**config.mk**
```make
export PLATFORM = asap7
export DESIGN_NAME = conv_code_ctrl_flat
export DESIGN_NICKNAME = d
export VERILOG_FILES = /design/src/rtl/conv_code_ctrl_pkg.sv /design/src/rtl/conv_code_ctrl_if.sv /design/src/rtl/conv_byte_ser.sv /design/src/rtl/conv_code_ctrl.sv /design/src/flat_wrapper.sv
export SDC_FILE = /design/constraint.sdc
export NUM_CORES = 1
export LEC_CHECK = 0
export BUFFER_PORTS_ARGS = -buffer_cell BUFx2_ASAP7_75t_R
export CAP_MARGIN = 20
export CORE_MARGIN = 1.2
export CORE_UTILIZATION = 55
export CORNER = BC
export CTS_CLUSTER_DIAMETER = 25
export DETAILED_ROUTE_END_ITERATION = 16
export MAX_ROUTING_LAYER = M5
export PLACE_DENSITY_LB_ADDON = 0.25
export SYNTH_ARGS = -nofsm -noshare
export SYNTH_HDL_FRONTEND = slang
export SYNTH_HIERARCHICAL = 1
export SYNTH_MINIMUM_KEEP_SIZE = 0
export SYNTH_SLANG_ARGS = --single-unit
```
**constraint.sdc**
```tcl
# times in ps, capacitances in fF
create_clock -name din_clk -period 400 [get_ports din_clk]
set_input_delay 80 -clock din_clk [delete_from_list [all_inputs] [get_ports din_clk]]
set_output_delay 80 -clock din_clk [all_outputs]
set_load 2 [all_outputs]
```
**src/rtl/conv_code_ctrl_pkg.sv**
```systemverilog
// Shared constants and state encoding for the convolutional-encoder sequencer.
// Also lists the data-bits-per-symbol values the modem's rate table can produce.
package conv_code_ctrl_pkg;

    typedef enum logic [2:0] {
        ST_IDLE,
        ST_SIG,
        ST_DATA,
        ST_TAIL,
        ST_PAD,
        ST_FIN
    } state_t;

    localparam int SIG_BITS  = 24;
    localparam int TAIL_BITS = 6;

    localparam int N_RATES = 8;
    localparam int NDBPS_TABLE [N_RATES] = '{24, 36, 48, 72, 96, 144, 192, 216};

endpackage

```
**src/rtl/conv_code_ctrl_if.sv**
```systemverilog
// PSDU byte stream into the sequencer: valid/ready handshake, one byte per transfer.
interface conv_code_ctrl_if;

    logic [7:0] byte_din;
    logic       byte_vld;
    logic       byte_rdy;

    modport master (output byte_din, output byte_vld, input byte_rdy);
    modport slave  (input byte_din, input byte_vld, output byte_rdy);

endinterface

```
**src/rtl/conv_byte_ser.sv**
```systemverilog
// Byte holding register and LSB-first serialiser. A byte arriving into an empty
// holder is usable in the same cycle, so byte boundaries never cost a bubble.
module conv_byte_ser (
    input  logic             din_clk,
    input  logic             rst,
    input  logic             active,
    input  logic             more,
    input  logic             enc_rdy,
    conv_code_ctrl_if.slave  byte_if,
    output logic             take,
    output logic             bit_vld,
    output logic             bit_out
);

    logic [7:0] hold;
    logic [2:0] idx;
    logic       empty;
    logic       adv_hold;

    assign adv_hold = active && enc_rdy && !empty;

    // Refill either into an empty holder or while its last bit leaves this cycle.
    assign byte_if.byte_rdy = active && more && (empty || (adv_hold && idx == 3'd7));
    assign take             = byte_if.byte_vld && byte_if.byte_rdy;

    assign bit_vld = !empty || take;
    assign bit_out = empty ? byte_if.byte_din[0] : hold[idx];

    // NOTE: sequential state uses non-blocking assignments so every register
    // samples the pre-edge values regardless of statement order.
    always_ff @(posedge din_clk or posedge rst) begin
        if (rst) begin
            hold  <= '0;
            idx   <= '0;
            empty <= 1'b1;
        end else if (take) begin
            hold  <= byte_if.byte_din;
            empty <= 1'b0;
            // Bit 0 went straight out if the holder was empty and the encoder was ready.
            idx   <= (empty && enc_rdy) ? 3'd1 : 3'd0;
        end else if (adv_hold) begin
            idx <= idx + 3'd1;
            if (idx == 3'd7) begin
                empty <= 1'b1;
            end
        end
    end

endmodule

```
**src/rtl/conv_code_ctrl.sv**
```systemverilog
// Frame sequencer ahead of the convolutional encoder: SIGNAL field, PSDU bits,
// tail and symbol padding, serialised one bit per encoder-ready cycle.
module conv_code_ctrl
    import conv_code_ctrl_pkg::*;
#(
    parameter int LEN_W   = 12,
    parameter int NDBPS_W = 9
) (
    input  logic               din_clk,
    input  logic               rst,
    input  logic               start,
    input  logic [23:0]        sig_word,
    input  logic [LEN_W-1:0]   data_len,
    input  logic [NDBPS_W-1:0] n_dbps,
    conv_code_ctrl_if.slave    byte_if,
    input  logic               enc_rdy,
    output logic               conv_din,
    output logic               conv_en,
    output logic               sig_flag,
    output logic               busy,
    output logic               done
);

    localparam int BIT_W = LEN_W + 3;

    state_t             state;
    logic [23:0]        sig_q;
    logic [LEN_W-1:0]   len_q;
    logic [LEN_W-1:0]   taken;
    logic [NDBPS_W-1:0] ndbps_q;
    logic [NDBPS_W-1:0] sym_cnt;
    logic [NDBPS_W-1:0] sym_nxt;
    logic [BIT_W-1:0]   bit_cnt;
    logic [BIT_W-1:0]   data_last;

    logic in_data;
    logic more;
    logic ser_take;
    logic ser_vld;
    logic ser_bit;
    logic emit;
    logic bit_val;

    assign in_data   = (state == ST_DATA);
    assign more      = (taken < len_q);
    assign data_last = {len_q, 3'b000} - BIT_W'(1);
    assign sym_nxt   = (sym_cnt == ndbps_q - NDBPS_W'(1)) ? '0 : sym_cnt + NDBPS_W'(1);

    conv_byte_ser u_ser (
        .din_clk (din_clk),
        .rst     (rst),
        .active  (in_data),
        .more    (more),
        .enc_rdy (enc_rdy),
        .byte_if (byte_if),
        .take    (ser_take),
        .bit_vld (ser_vld),
        .bit_out (ser_bit)
    );

    always_comb begin
        // NOTE: defaults first so no branch leaves these unassigned and no latch is inferred.
        emit    = 1'b0;
        bit_val = 1'b0;
        case (state)
            ST_SIG: begin
                emit    = enc_rdy;
                bit_val = sig_q[0];
            end
            ST_DATA: begin
                emit    = enc_rdy && ser_vld;
                bit_val = ser_bit;
            end
            ST_TAIL, ST_PAD: emit = enc_rdy;
            default: ;
        endcase
    end

    always_ff @(posedge din_clk or posedge rst) begin
        if (rst) begin
            state    <= ST_IDLE;
            sig_q    <= '0;
            len_q    <= '0;
            taken    <= '0;
            ndbps_q  <= '0;
            sym_cnt  <= '0;
            bit_cnt  <= '0;
            conv_din <= 1'b0;
            conv_en  <= 1'b0;
            sig_flag <= 1'b0;
            busy     <= 1'b0;
            done     <= 1'b0;
        end else begin
            conv_en  <= emit;
            conv_din <= emit && bit_val;
            sig_flag <= emit && (state == ST_SIG);

            if (ser_take) begin
                taken <= taken + LEN_W'(1);
            end

            case (state)
                ST_IDLE: begin
                    if (start) begin
                        sig_q   <= sig_word;
                        len_q   <= data_len;
                        ndbps_q <= n_dbps;
                        taken   <= '0;
                        bit_cnt <= '0;
                        sym_cnt <= '0;
                        busy    <= 1'b1;
                        state   <= ST_SIG;
                    end
                end
                ST_SIG: begin
                    if (emit) begin
                        sig_q <= sig_q >> 1;
                        if (bit_cnt == BIT_W'(SIG_BITS - 1)) begin
                            bit_cnt <= '0;
                            sym_cnt <= '0;
                            state   <= (len_q != '0) ? ST_DATA : ST_TAIL;
                        end else begin
                            bit_cnt <= bit_cnt + BIT_W'(1);
                        end
                    end
                end
                ST_DATA: begin
                    if (emit) begin
                        sym_cnt <= sym_nxt;
                        if (bit_cnt == data_last) begin
                            bit_cnt <= '0;
                            state   <= ST_TAIL;
                        end else begin
                            bit_cnt <= bit_cnt + BIT_W'(1);
                        end
                    end
                end
                ST_TAIL: begin
                    if (emit) begin
                        sym_cnt <= sym_nxt;
                        if (bit_cnt == BIT_W'(TAIL_BITS - 1)) begin
                            bit_cnt <= '0;
                            // A tail landing exactly on a symbol boundary needs no padding.
                            state   <= (sym_nxt == '0 || ndbps_q == '0) ? ST_FIN : ST_PAD;
                        end else begin
                            bit_cnt <= bit_cnt + BIT_W'(1);
                        end
                    end
                end
                ST_PAD: begin
                    if (emit) begin
                        sym_cnt <= sym_nxt;
                        if (sym_nxt == '0) begin
                            state <= ST_FIN;
                        end
                    end
                end
                ST_FIN: begin
                    // busy stays high through the done cycle so a coincident start is ignored.
                    if (!done) begin
                        done <= 1'b1;
                    end else begin
                        done  <= 1'b0;
                        busy  <= 1'b0;
                        state <= ST_IDLE;
                    end
                end
                default: state <= ST_IDLE;
            endcase
        end
    end

endmodule

```
**src/flat_wrapper.sv**
```systemverilog
// flat-port wrapper written by rule: the top's interface ports become plain ports
module conv_code_ctrl_flat import conv_code_ctrl_pkg::*;
#(
    parameter int LEN_W   = 12,
    parameter int NDBPS_W = 9
)
  (din_clk, rst, start, sig_word, data_len, n_dbps, enc_rdy, conv_din, conv_en, sig_flag, busy, done, byte_if_byte_din, byte_if_byte_vld, byte_if_byte_rdy);
  conv_code_ctrl_if byte_if_i ();
  input  logic din_clk;
  input  logic rst;
  input  logic start;
  input  logic [23:0] sig_word;
  input  logic [LEN_W-1:0] data_len;
  input  logic [NDBPS_W-1:0] n_dbps;
  input  logic enc_rdy;
  output logic conv_din;
  output logic conv_en;
  output logic sig_flag;
  output logic busy;
  output logic done;
  input wire logic [$bits(byte_if_i.byte_din)-1:0] byte_if_byte_din;
  input wire logic [$bits(byte_if_i.byte_vld)-1:0] byte_if_byte_vld;
  output wire logic [$bits(byte_if_i.byte_rdy)-1:0] byte_if_byte_rdy;
  assign byte_if_i.byte_din = byte_if_byte_din;
  assign byte_if_i.byte_vld = byte_if_byte_vld;
  assign byte_if_byte_rdy = byte_if_i.byte_rdy;
  conv_code_ctrl #(.LEN_W(LEN_W), .NDBPS_W(NDBPS_W)) u_core (.din_clk(din_clk), .rst(rst), .start(start), .sig_word(sig_word), .data_len(data_len), .n_dbps(n_dbps), .byte_if(byte_if_i), .enc_rdy(enc_rdy), .conv_din(conv_din), .conv_en(conv_en), .sig_flag(sig_flag), .busy(busy), .done(done));
endmodule
```
Word level (Yosys, flattened, before mapping). Index checks and enable logic that the tools add are counted.

Bits in registers: 101.

Reductions and logical operators: 33. Equality and inequality tests: 21. $lt $le $gt $ge: 2. Add/subtract/negate cells: 6. Muxes and demuxes: 48.

Operators with widths (count): 2-to-1 mux 15 bit (7); one-hot mux 15 bit (4 select lines) (1); 2-to-1 mux 24 bit (2); one-hot mux 24 bit (2 select lines) (1); 2-to-1 mux 9 bit (5); 2-to-1 mux 12 bit (3); 2-to-1 mux 3 bit (12); one-hot mux 9 bit (3 select lines) (1); logical NOT 9 bit (2); != test 2 x 1 -> 1 bit, second input constant (9); one-hot mux 3 bit (6 select lines) (1); adder 15 x 1 -> 15 bit, second input constant (1); equality test 15 bit (1); equality test 15 x 3 -> 1 bit, second input constant (1); equality test 15 x 5 -> 1 bit, second input constant (1); subtractor 15 x 1 -> 15 bit, second input constant (1); adder 12 x 1 -> 12 bit, second input constant (1); < comparator 12 bit (1); nonzero test 12 bit (1); 2-to-1 mux 1 bit (11); logical AND 1 bit (10); AND reduction 10 bit (1); AND reduction 5 bit (2); adder 9 x 1 -> 9 bit, second input constant (1); 19 further kinds (33).

Depth between registers and ports, before layout. Gate-level depths: netlist of run 1.

Word-level depth: 12. Mapped depth: 20.

By module. The synthesis of run 1 kept the hierarchy.

Modules (own cells, without submodules): conv_code_ctrl (area each 81.181 µm², cells each 581, instances 1); conv_byte_ser (area each 10.381 µm², cells each 76, instances 1).

Worst setup path after synthesis of run 1. OpenSTA, ideal clock, no wires.

Path type: flip-flop to flip-flop. Start point: reg u_core.len_q[0]. End point: reg u_core.taken[11]. Setup slack: -49.0 ps. Stages on the path, launching flop included: 21. Library setup time: 14.6 ps. Period minus slack after synthesis: 449.0 ps. Arrival time: 434.3 ps. Buffers on the path: 2. Path through: DFFASRHQNx1 -> BUFx4f -> INVx1 -> NAND2x1 -> MAJx2 -> AO221x1 -> AO221x1 -> OA211x2 -> MAJx2 -> AOI21x1 -> NAND3x1 -> BUFx4f -> NOR2x2 -> INVx1 -> OR3x1 -> OR3x1 -> OR3x1 -> OR4x1 -> OR3x1 -> XNOR2x1 -> AND2x2.

Longest elaborated chain between the ends: 7.

RTL lines: start, declared (RTL line conv_code_ctrl.sv:28) `logic [LEN_W-1:0] len_q;`; start signal, assigned (RTL line conv_code_ctrl.sv:106) `len_q <= data_len;`; < comparator 12 bit (*) (RTL line conv_code_ctrl.sv:45) `assign more = (taken < len_q);`; via u_core.more (RTL line conv_code_ctrl.sv:37) `logic more;`; logical AND 1 bit (*) (2 in series) (RTL line conv_byte_ser.sv:23) `assign byte_if.byte_rdy = active && more && (empty || (adv_hold && idx == 3'd7));`; logical AND 1 bit (*) (RTL line conv_byte_ser.sv:24) `assign take = byte_if.byte_vld && byte_if.byte_rdy;`; via u_core.ser_take (RTL line conv_code_ctrl.sv:38) `logic ser_take;`; 2-to-1 mux 12 bit (*) (RTL line conv_code_ctrl.sv:98) `if (ser_take) begin`; 2-to-1 mux 12 bit (RTL line conv_code_ctrl.sv:104) `if (start) begin`; 2-to-1 mux 12 bit (*) (RTL line conv_code_ctrl.sv:102) `case (state)`; end signal, assigned (RTL line conv_code_ctrl.sv:99) `taken <= taken + LEN_W'(1);`; end, declared (RTL line conv_code_ctrl.sv:29) `logic [LEN_W-1:0] taken;`.

Mark *: on every way through the listed nets, which the timed path passes. The rest lies on a longest branch. A chain may end at the register's enable or synchronous reset.

Final worst setup path of run 1. Same ends and word-level chain as after synthesis.

==> results.md, run 1 <==
- RSZ-0062 raised after global routing: true
- Top-Level Pins: 64
- Area growth from synthesis to layout: 14.0%
- Site Rows: 47
- Ant diodes: 0
- Post-route insts no fill: 922
- Worst-path clk slew: 23 ps
- CTS H-tree lvls: 3
- Yosys warns: 34
- Tcrit/Tclk final: 98.1%
- Status: finished clean
- # setup viols final: 0
- DP Wirelength: 1270 um
- Vias: 6473
- IO Port Bufs: 63
- Die Height: 15.3 um
- Leakage power: 53.2 nW
- Mapped Area: 91.6 sq um
- 1st-iter DRT viols: 206
- Largest net degree at the start of global routing: 48
- Share of the synthesized area in the top cell type: 41.8%
- Drc violations: 0
- Routed len/inst: 1.85 um
- Clock buffer count from CTS: 9
- Gr usage total: 11.9%
- Dpl ws: 8.24 ps
- GPL Wtd Cong: 0.622
- Post-synthesis register bit count: 101
- CTS Buffer Depth: 2
- Hold path endpoint: u_core/len_q[7]$_DFFE_PP0P_
- Die footprint: 234 sq um
- GRT overflow: 0
- Worst Skew: 4.73 ps
- Number of global-route vias before repair: 5952
- Dpl cells: 904
- Ratio of cells with drive above 1 in the final layout: 31.8%
- Post-DRT Antenna Nets: 0
- Root Buffer: BUFx4
- Final Hold Fails: 0
- Slew headroom: 52.4%
- Worst-margin pin slew: 152 ps
- Max Freq: 2550 MHz
- Routed wire length: 1700 um
- Ys flop type: DFFASRHQNx1
- Final Critical Period: 392 ps
- Register area share after synthesis: 41.8%
- Worst setup margin: 7.56 ps
- Worst VDD drop: 4410 uV
- First-pass GRT wire length: 2810 um
- Crit path DAT: 429 ps
- Die width: 15.3 um
- Hold Crit Start: data_len[7]
- PD cells: 19200 mW/mm^2
- Reg2reg path depth: 18
- HP Class: in2reg
- Average size of a mapped cell: 0.139 sq um
- Hold Path Cell Cnt: 2
- WP data required: 437 ps
- Area leader, netlist: DFFASRHQNx1
- Maximum Capacitance Violations: 0
- Critical path class: reg2reg
- Share of flip-flops with an asynchronous set or reset: 100%
- Crit Path Max Fanout: 4
- Crit Reg-Reg Endpoint: u_core/taken[11]$_DFF_PP0_
- Clock Latency Late Sink: 51 ps
- Synth unique cells: 44
- CTS tree: done
- Vias per inst: 7.02
- Clock Sinks: 101
- Starting Density: 56.1%
- Core area: 163 sq um
- First-pass detailed-route iteration total: 4
- Area contributors post-synth: DFFASRHQNx1, AO21x1, OA21x2, NOR2x1, NAND2x1
- Slew Limit Fails: 0
- Syn Inst Count: 657
- Final net count: 881
- R2R Setup Slk: 8 ps
- Startpoint types: register
- Worst r2r src: u_core/len_q[0]$_DFFE_PP0P_
- CP Capture Type: register
==> registers in the layout (all words and copies together) (netlist names), 3 cells and up <==
signal	cells
u_core/u_ser/hold	8
u_core/ndbps_q	9
u_core/sig_q	24
u_core/len_q	12
u_core/sym_cnt	9
u_core/bit_cnt	15
u_core/u_ser/idx	3
u_core/state	3
u_core/taken	12
==> worst max path at each step <==
stage / startpoint / to / cells past startpoint
after floorplan: u_core/len_q[0]$_DFFE_PP0P_ / u_core/taken[11]$_DFF_PP0_ / 20
after global placement: u_core/len_q[0]$_DFFE_PP0P_ / u_core/bit_cnt[14]$_DFFE_PP0P_ / 17
after detailed placement: u_core/len_q[0]$_DFFE_PP0P_ / u_core/bit_cnt[14]$_DFFE_PP0P_ / 17
after CTS: u_core/len_q[0]$_DFFE_PP0P_ / u_core/bit_cnt[14]$_DFFE_PP0P_ / 17
after global routing: u_core/len_q[0]$_DFFE_PP0P_ / u_core/taken[11]$_DFF_PP0_ / 18
final: u_core/len_q[0]$_DFFE_PP0P_ / u_core/taken[11]$_DFF_PP0_ / 18
==> power by group <==
| group | switching, mW | total, mW | internal, mW |
|---|---|---|---|
| sequential | 0.154 | 0.695 | 0.541 |
| combinational | 0.517 | 1.08 | 0.561 |
| clock | 0.132 | 0.229 | 0.0972 |
==> layout make-up <==
cell class	count	area, sq um
Clock buffer	12	1.46
Clock inverter	4	0.335
Fill cell	823	58.7
Inverter	68	3.05
Multi-Input combinational cell	451	46.9
Sequential cell	101	38.3
Tap cell	94	2.74
Tie cell	101	4.42
Timing Repair Buffer	91	7.22
==> cells in the final DEF, fill, tap and decap left out, types with 25 or more instances in the layout <==
cell type    count
BUFx2           64
NAND2x1         41
NOR2x1          53
OR3x1           32
AO21x1          75
BUFx3           25
INVx1           64
DFFASRHQNx1    101
AND3x1          31
TIEHIx1        101
OA21x2          50
==> metal layers <==
layer  wire length (um)  track usage, %  vias to the layer above
M1                    -               -                     2458
M2                  635            21.1                     3637
M3                  863            18.9                      333
M4                  152            1.75                       45
M5                   53            2.79                        0
M6                    0               -                        0
M7                    0               -                        -
==> critical path, stage by stage (launching register included) <==
cell and delay [ps]:
DFFASRHQNx1 51, INVx3 8, NAND2x1 6, MAJx2 19, AO221x1 20, AO221x1 19
OA211x2 25, MAJx2 20, AOI21x1 12, NAND3x1 15, NOR2x2 12, INVx2 7
OR3x1 25, OR3x1 24, OR3x2 25, OR4x1 34, OR3x1 29, XNOR2x1 10
AND2x2 16
==> kinds of logic (layout without fill, tap and decap cells) <==
logic type	count (synthesis)	after routing	synth area share, %
buf+inv	103	175	6.88
simple gates	227	227	23.1
fa+ha+maj	6	6	0.860
xor+xnor	41	41	7.21
other cells	2	101	0.0955
flops	101	101	41.8
compound gates	177	177	20.0
==> synth_stat cells, types with 4 or more instances <==
cell         count
OR3x1           33
AND4x1          10
DFFASRHQNx1    101
BUFx6f           9
XNOR2x2         22
AO32x1           5
AO22x1           5
NAND2x1         41
NOR2x1          53
XOR2x2          17
OA211x2         14
BUFx2           23
OAI21x1         13
MAJx2            6
AND2x2          24
OA21x2          50
AND5x1           5
INVx1           67
OR2x2            7
AO21x1          75
AND3x1          31
OR4x1           10
AOI21x1          4
==> metrics by stage <==
| step | area, sq um | power (mW) | utilization [%] | hold slack, ps | setup TNS, ps |
|---|---|---|---|---|---|
| 4_1_cts | 104 | 2.00 | 63.9 | 39.8 | 0 |
| 3_5_place_dp | 102 | 1.77 | 62.8 | 50.1 | 0 |
| 6_report | 104 | 2.00 | 64.0 | 41.1 | 0 |
| 5_1_grt | 104 | 2.07 | 64.0 | 37.9 | -0.400 |
| 2_1_floorplan | 96.0 | 1.69 | - | 47.6 | -63.7 |
| 3_3_place_gp | 102 | 1.75 | 62.8 | 49.3 | 0 |
==> repair_timing <==
action,in CTS,in global routing
setup buffers,0,2
hold buffers,0,0
setup endpoints to repair,0,2
resized for setup,0,1
Note: power is estimated with default switching activity, not from simulation.
==> run 2: changes to the inputs <==
CORE_ASPECT_RATIO = 1.5   (was default)
==> results.md, run 2 (synthesis gave the netlist of run 1 again) <==
- Post-route insts no fill: 942
- CTS-repair resized insts: 0
- GRT busiest layer: M3
- CTS tree: done
- Worst VDD drop: 7220 uV
- Tcrit/Tclk final: 98.1%
- Starting Density: 56.8%
- Site Rows: 57
- Vias: 6349
- Startpoint types: register
- Hold Crit Start: n_dbps[2]
- Hold path endpoint: u_core/ndbps_q[2]$_DFFE_PP0P_
- Post-DRT Antenna Nets: 0
- Crit Path Max Fanout: 4
- Max reg flops: 24
- Fin area: 105 sq um
- Routed wire length: 1680 um
- Dpl ws: 11.0 ps
- CTS H-tree lvls: 3
- Gr usage total: 11.6%
- Vias per inst: 6.74
- WP data required: 437 ps
- PD cells: 18800 mW/mm^2
- Largest net degree at the start of global routing: 51
- Cell Chain, Critical Path: INVx3 > NAND2x1 > MAJx2 > AO221x1 > AO221x1 > OA211x2 > MAJx2 > AOI21x1 > NAND3x1 > NOR2x2 > INVx2 > OR3x1 > OR3x1 > OR3x2 > OR4x1 > OR3x1 > XNOR2x1 > AND2x2
- Root Buffer: BUFx4
- CP Capture Type: register
- M4 Use GR: 1.69%
- Clock Latency Late Sink: 51 ps
- Leakage power: 52.8 nW
- Hold_ws: 41.3 ps
- Final Hold Fails: 0
- HP Class: in2reg
- Core area: 161 sq um
- Max Freq: 2550 MHz
- # setup viols final: 0
- Worst r2r src: u_core/len_q[0]$_DFFE_PP0P_
- Drc violations: 0
- GPL Wtd Cong: 0.697
- Post-DP Area: 103 sq um
- Grt M3 use: 19.9%
- CTS Buffer Depth: 2
- Worst Skew: 4.85 ps
- Ant diodes: 0
- Final Critical Period: 392 ps
- Slew headroom: 49.2%
- Die footprint: 235 sq um
- Hold Path Cell Cnt: 2
- RSZ-0062 raised after global routing: true
- Number of global-route vias before repair: 6112
- Slew Limit Fails: 0
- Final net count: 881
- First-pass detailed-route iteration total: 4
- Util after Layout: 65.2%
- Most frequent cells in the layout: DFFASRHQNx1, TIEHIx1, AO21x1
- DP Wirelength: 1280 um
- Ratio of cells with drive above 1 in the final layout: 31.6%
- Crit Reg-Reg Endpoint: u_core/taken[11]$_DFF_PP0_
- Maximum Capacitance Violations: 0
- 1st-iter DRT viols: 194
- Worst setup margin: 7.50 ps
- IO Port Bufs: 63
- Biggest regs: u_core/sig_q x24, u_core/bit_cnt x15
- Max incr delay on CP: 51 ps
- Setup tns final: 0 ps
- GRT overflow: 0
- Area growth from synthesis to layout: 14.8%
- Critical path class: reg2reg
- Crit path DAT: 429 ps
- Worst-path clk slew: 24 ps
- Dpl cells: 923
- CP max-delay cell: DFFASRHQNx1
- Routed len/inst: 1.79 um
- Clock Sinks: 101
- Global-route track usage on M2: 19.0%
- Reg with most FFs: u_core/sig_q
- Worst-margin pin slew: 163 ps
- First-pass GRT wire length: 2780 um
- Reg2reg path depth: 18
- Power Total: 1.97 mW
- Top-Level Pins: 64
- Die Height: 18.2 um
- Die width: 12.9 um
- Status: finished clean
- Clock buffer count from CTS: 9
- Most Frequent Cell on Critical Path: OR3x1
- R2R Setup Slk: 8 ps
[run 2: repair_timing]
item                       in CTS  in global routing
setup endpoints to repair       0                  1
hold buffers                    0                  0
setup buffers                   0                  3
[run 2: critical path, delay by kind of cell, from the launching register on]
kind            cells  cell delay, ps
xor+xnor            1              10
buf+inv             2              15
fa+ha+maj           2              39
flops               1              51
compound gates      4              77
simple gates        9             185
[run 2: how the worst max path moves through the flow]
| stage | start | end | slack [ps] |
|---|---|---|---|
| floorplan | u_core/len_q[0]$_DFFE_PP0P_ | u_core/taken[11]$_DFF_PP0_ | -29 |
| global placement | u_core/len_q[0]$_DFFE_PP0P_ | u_core/taken[11]$_DFF_PP0_ | 14 |
| detailed placement | u_core/len_q[0]$_DFFE_PP0P_ | u_core/taken[11]$_DFF_PP0_ | 11 |
| CTS | u_core/len_q[0]$_DFFE_PP0P_ | u_core/taken[11]$_DFF_PP0_ | 6 |
| global route | u_core/len_q[0]$_DFFE_PP0P_ | u_core/taken[11]$_DFF_PP0_ | -2 |
| finish | u_core/len_q[0]$_DFFE_PP0P_ | u_core/taken[11]$_DFF_PP0_ | 8 |
[run 2: report_power, final]
| group | internal, mW | switching (mW) |
|---|---|---|
| logic | 0.558 | 0.514 |
| clock network | 0.0682 | 0.136 |
| registers | 0.541 | 0.154 |
| total | 1.17 | 0.804 |
[run 2: layout make-up]
type	instances	area, sq um
tap	114	3.32
inverter	68	3.05
multi-input combinational	451	46.9
clock buffer	10	0.991
timing repair buffer	91	7.16
tie	101	4.42
fill	839	56.1
clock inverter	6	0.962
sequential	101	38.3
[run 2: layer usage]
layer | vias to the layer above | routed length [um]
M1 | 2457 | -
M2 | 3506 | 607
M3 | 326 | 914
M4 | 60 | 107
M5 | 0 | 52
M6 | 0 | 0
M7 | - | 0
==> run 3: changes to the inputs <==
CORE_UTILIZATION = 60   (was 55)
clock period = 450 ps   (was 400 ps; I/O delays follow)
==> results.md, run 3 (synthesis gave the netlist of run 1 again) <==
- CP Capture Type: register
- Gr usage total: 12.4%
- Slew headroom: 46.6%
- Max incr delay on CP: 56 ps
- HP Class: in2reg
- Worst-path clk slew: 23 ps
- Die footprint: 219 sq um
- CP max-delay cell: DFFASRHQNx1
- CTS Buffer Depth: 2
- Reg with most FFs: u_core/sig_q
- Most frequent cells in the layout: DFFASRHQNx1, TIEHIx1, AO21x1
- First-pass GRT wire length: 2750 um
- Crit path from: u_core/taken[0]$_DFF_PP0_
- Max Freq: 2360 MHz
- Setup tns final: 0 ps
- Worst Skew: 4.06 ps
- Ratio of cells with drive above 1 in the final layout: 30.1%
- Status: finished clean
- GRT overflow: 0
- Final Hold Fails: 0
- Clock Latency Late Sink: 50 ps
- Area growth from synthesis to layout: 13.0%
- Tcrit/Tclk final: 94.4%
- 1st-iter DRT viols: 163
- Biggest regs: u_core/sig_q x24, u_core/bit_cnt x15
- Leakage power: 50.9 nW
- Drc violations: 0
- Die width: 12.5 um
- Routed wl M3: 934 um
- Crit Path Max Fanout: 5
- Cell Chain, Critical Path: NAND2x1 > MAJx2 > AO221x1 > AO221x1 > OA211x2 > MAJx2 > AOI21x1 > NAND3x1 > NOR2x2 > INVx1 > OR3x1 > OR3x1 > OR3x1 > OR4x1 > OR3x1 > XNOR2x1 > AND2x2
- WP data required: 487 ps
- Top-Level Pins: 64
- Routed wire length: 1680 um
- Critical path class: reg2reg
- Worst-margin pin slew: 171 ps
- Vias: 6377
- Core area: 149 sq um
- DP Wirelength: 1270 um
- Startpoint types: register
- Post-CTS Setup Inserts: 0
- Clock Sinks: 101
- Post-CTS Hold Fix Bufs: 0
- Number of global-route vias before repair: 6057
- Max reg flops: 24
- GPL Wtd Cong: 0.745
- Starting Density: 61.4%
- M4 Wirelength: 141 um
- Clock buffer count from CTS: 9
- Final net count: 867
- Ant diodes: 0
- Maximum Capacitance Violations: 0
- CTS tree: done
- Post-DRT Antenna Nets: 0
- First-pass detailed-route iteration total: 4
- Routed len/inst: 1.82 um
- RSZ-0062 raised after global routing: false
- Hold Crit Start: data_len[4]
- PD cells: 16800 mW/mm^2
- Die Height: 17.5 um
- Most Frequent Cell on Critical Path: OR3x1
- Wl on M2: 556 um
- Worst r2r src: u_core/taken[0]$_DFF_PP0_
- CTS H-tree lvls: 3
- Slew Limit Fails: 0
- Site Rows: 55
- Final Critical Period: 425 ps
- Hold_ws: 50.9 ps
- # setup viols final: 0
- Crit path DAT: 461 ps
- Vias per inst: 6.90
- Root Buffer: BUFx4
- CTS-repair resized insts: 0
- Worst VDD drop: 6550 uV
- IO Port Bufs: 63
- Largest net degree at the start of global routing: 55
run 3: cell types whose count changed in the layout (fill, tap and decap cells not counted):
cell          previous run  this run
INVx1                   64        66
BUFx3                   26        12
INVx3                    3         1
CKINVDCx5p33             2         1
OR3x1                   32        33
OR3x2                    1         0
INVx5                    0         1
INVx4                    2         3
INVx2                    3         2
run 3: final timing paths:
kind	end	slack [ps]	cells past startpoint
worst max-delay path	u_core/taken[11]$_DFF_PP0_	25	17
worst min register to register	u_core/busy$_DFFE_PP0P_	51	2
worst max register to register	u_core/taken[11]$_DFF_PP0_	25	17
min in group asynchronous	u_core/u_ser/hold[0]$_DFFE_PP0P_	55	2
max in group asynchronous	u_core/sym_cnt[8]$_DFFE_PP0P_	293	3
worst min-delay path	u_core/len_q[4]$_DFFE_PP0P_	51	2
run 3: routing by layer:
layer  vias up  global-route usage [%]  share of wire (%)
M7           -                       -                  0
M6           0                       -                  0
M5           0                    2.47                3.0
M4          47                    2.26                8.4
M3         373                    21.6                 55
M2        3528                    19.7                 33
M1        2429                       -                  -
run 3: critical path, delay by kind of cell, from the launching register on:
family	cells	cell delay, ps
simple gates	9	212
compound gates	4	77
flops	1	56
fa+ha+maj	2	41
buf+inv	1	11
xor+xnor	1	10
run 3: cell type report:
class	instances	area [sq um]
Clock buffer	10	0.991
Clock inverter	6	0.758
Fill cell	806	45.7
Inverter	68	3.00
Multi-Input combinational cell	451	46.9
Sequential cell	101	38.3
Tap cell	110	3.21
Tie cell	101	4.42
Timing Repair Buffer	77	5.93
run 3: stage by stage:
step / instances / util (%) / power [mW] / worst slack (ps) / cell area [sq um]
6_report: 924 / 69.4 / 1.74 / 25.4 / 103
5_1_grt: 924 / 69.4 / 1.80 / 13.8 / 103
4_1_cts: 924 / 69.4 / 1.74 / 27.0 / 103
3_5_place_dp: 908 / 68.2 / 1.56 / 31.1 / 102
3_3_place_gp: 908 / 68.2 / 1.54 / 38.4 / 102
2_1_floorplan: 756 / - / 1.50 / 1.03 / 95.9
run 3: where the power goes:
part / total, mW / internal, mW / leakage [nW] / switching [mW]
Clock: 0.182 / 0.0605 / 1.15 / 0.121
Sequential: 0.632 / 0.481 / 11.3 / 0.151
Combinational: 0.926 / 0.484 / 38.4 / 0.443
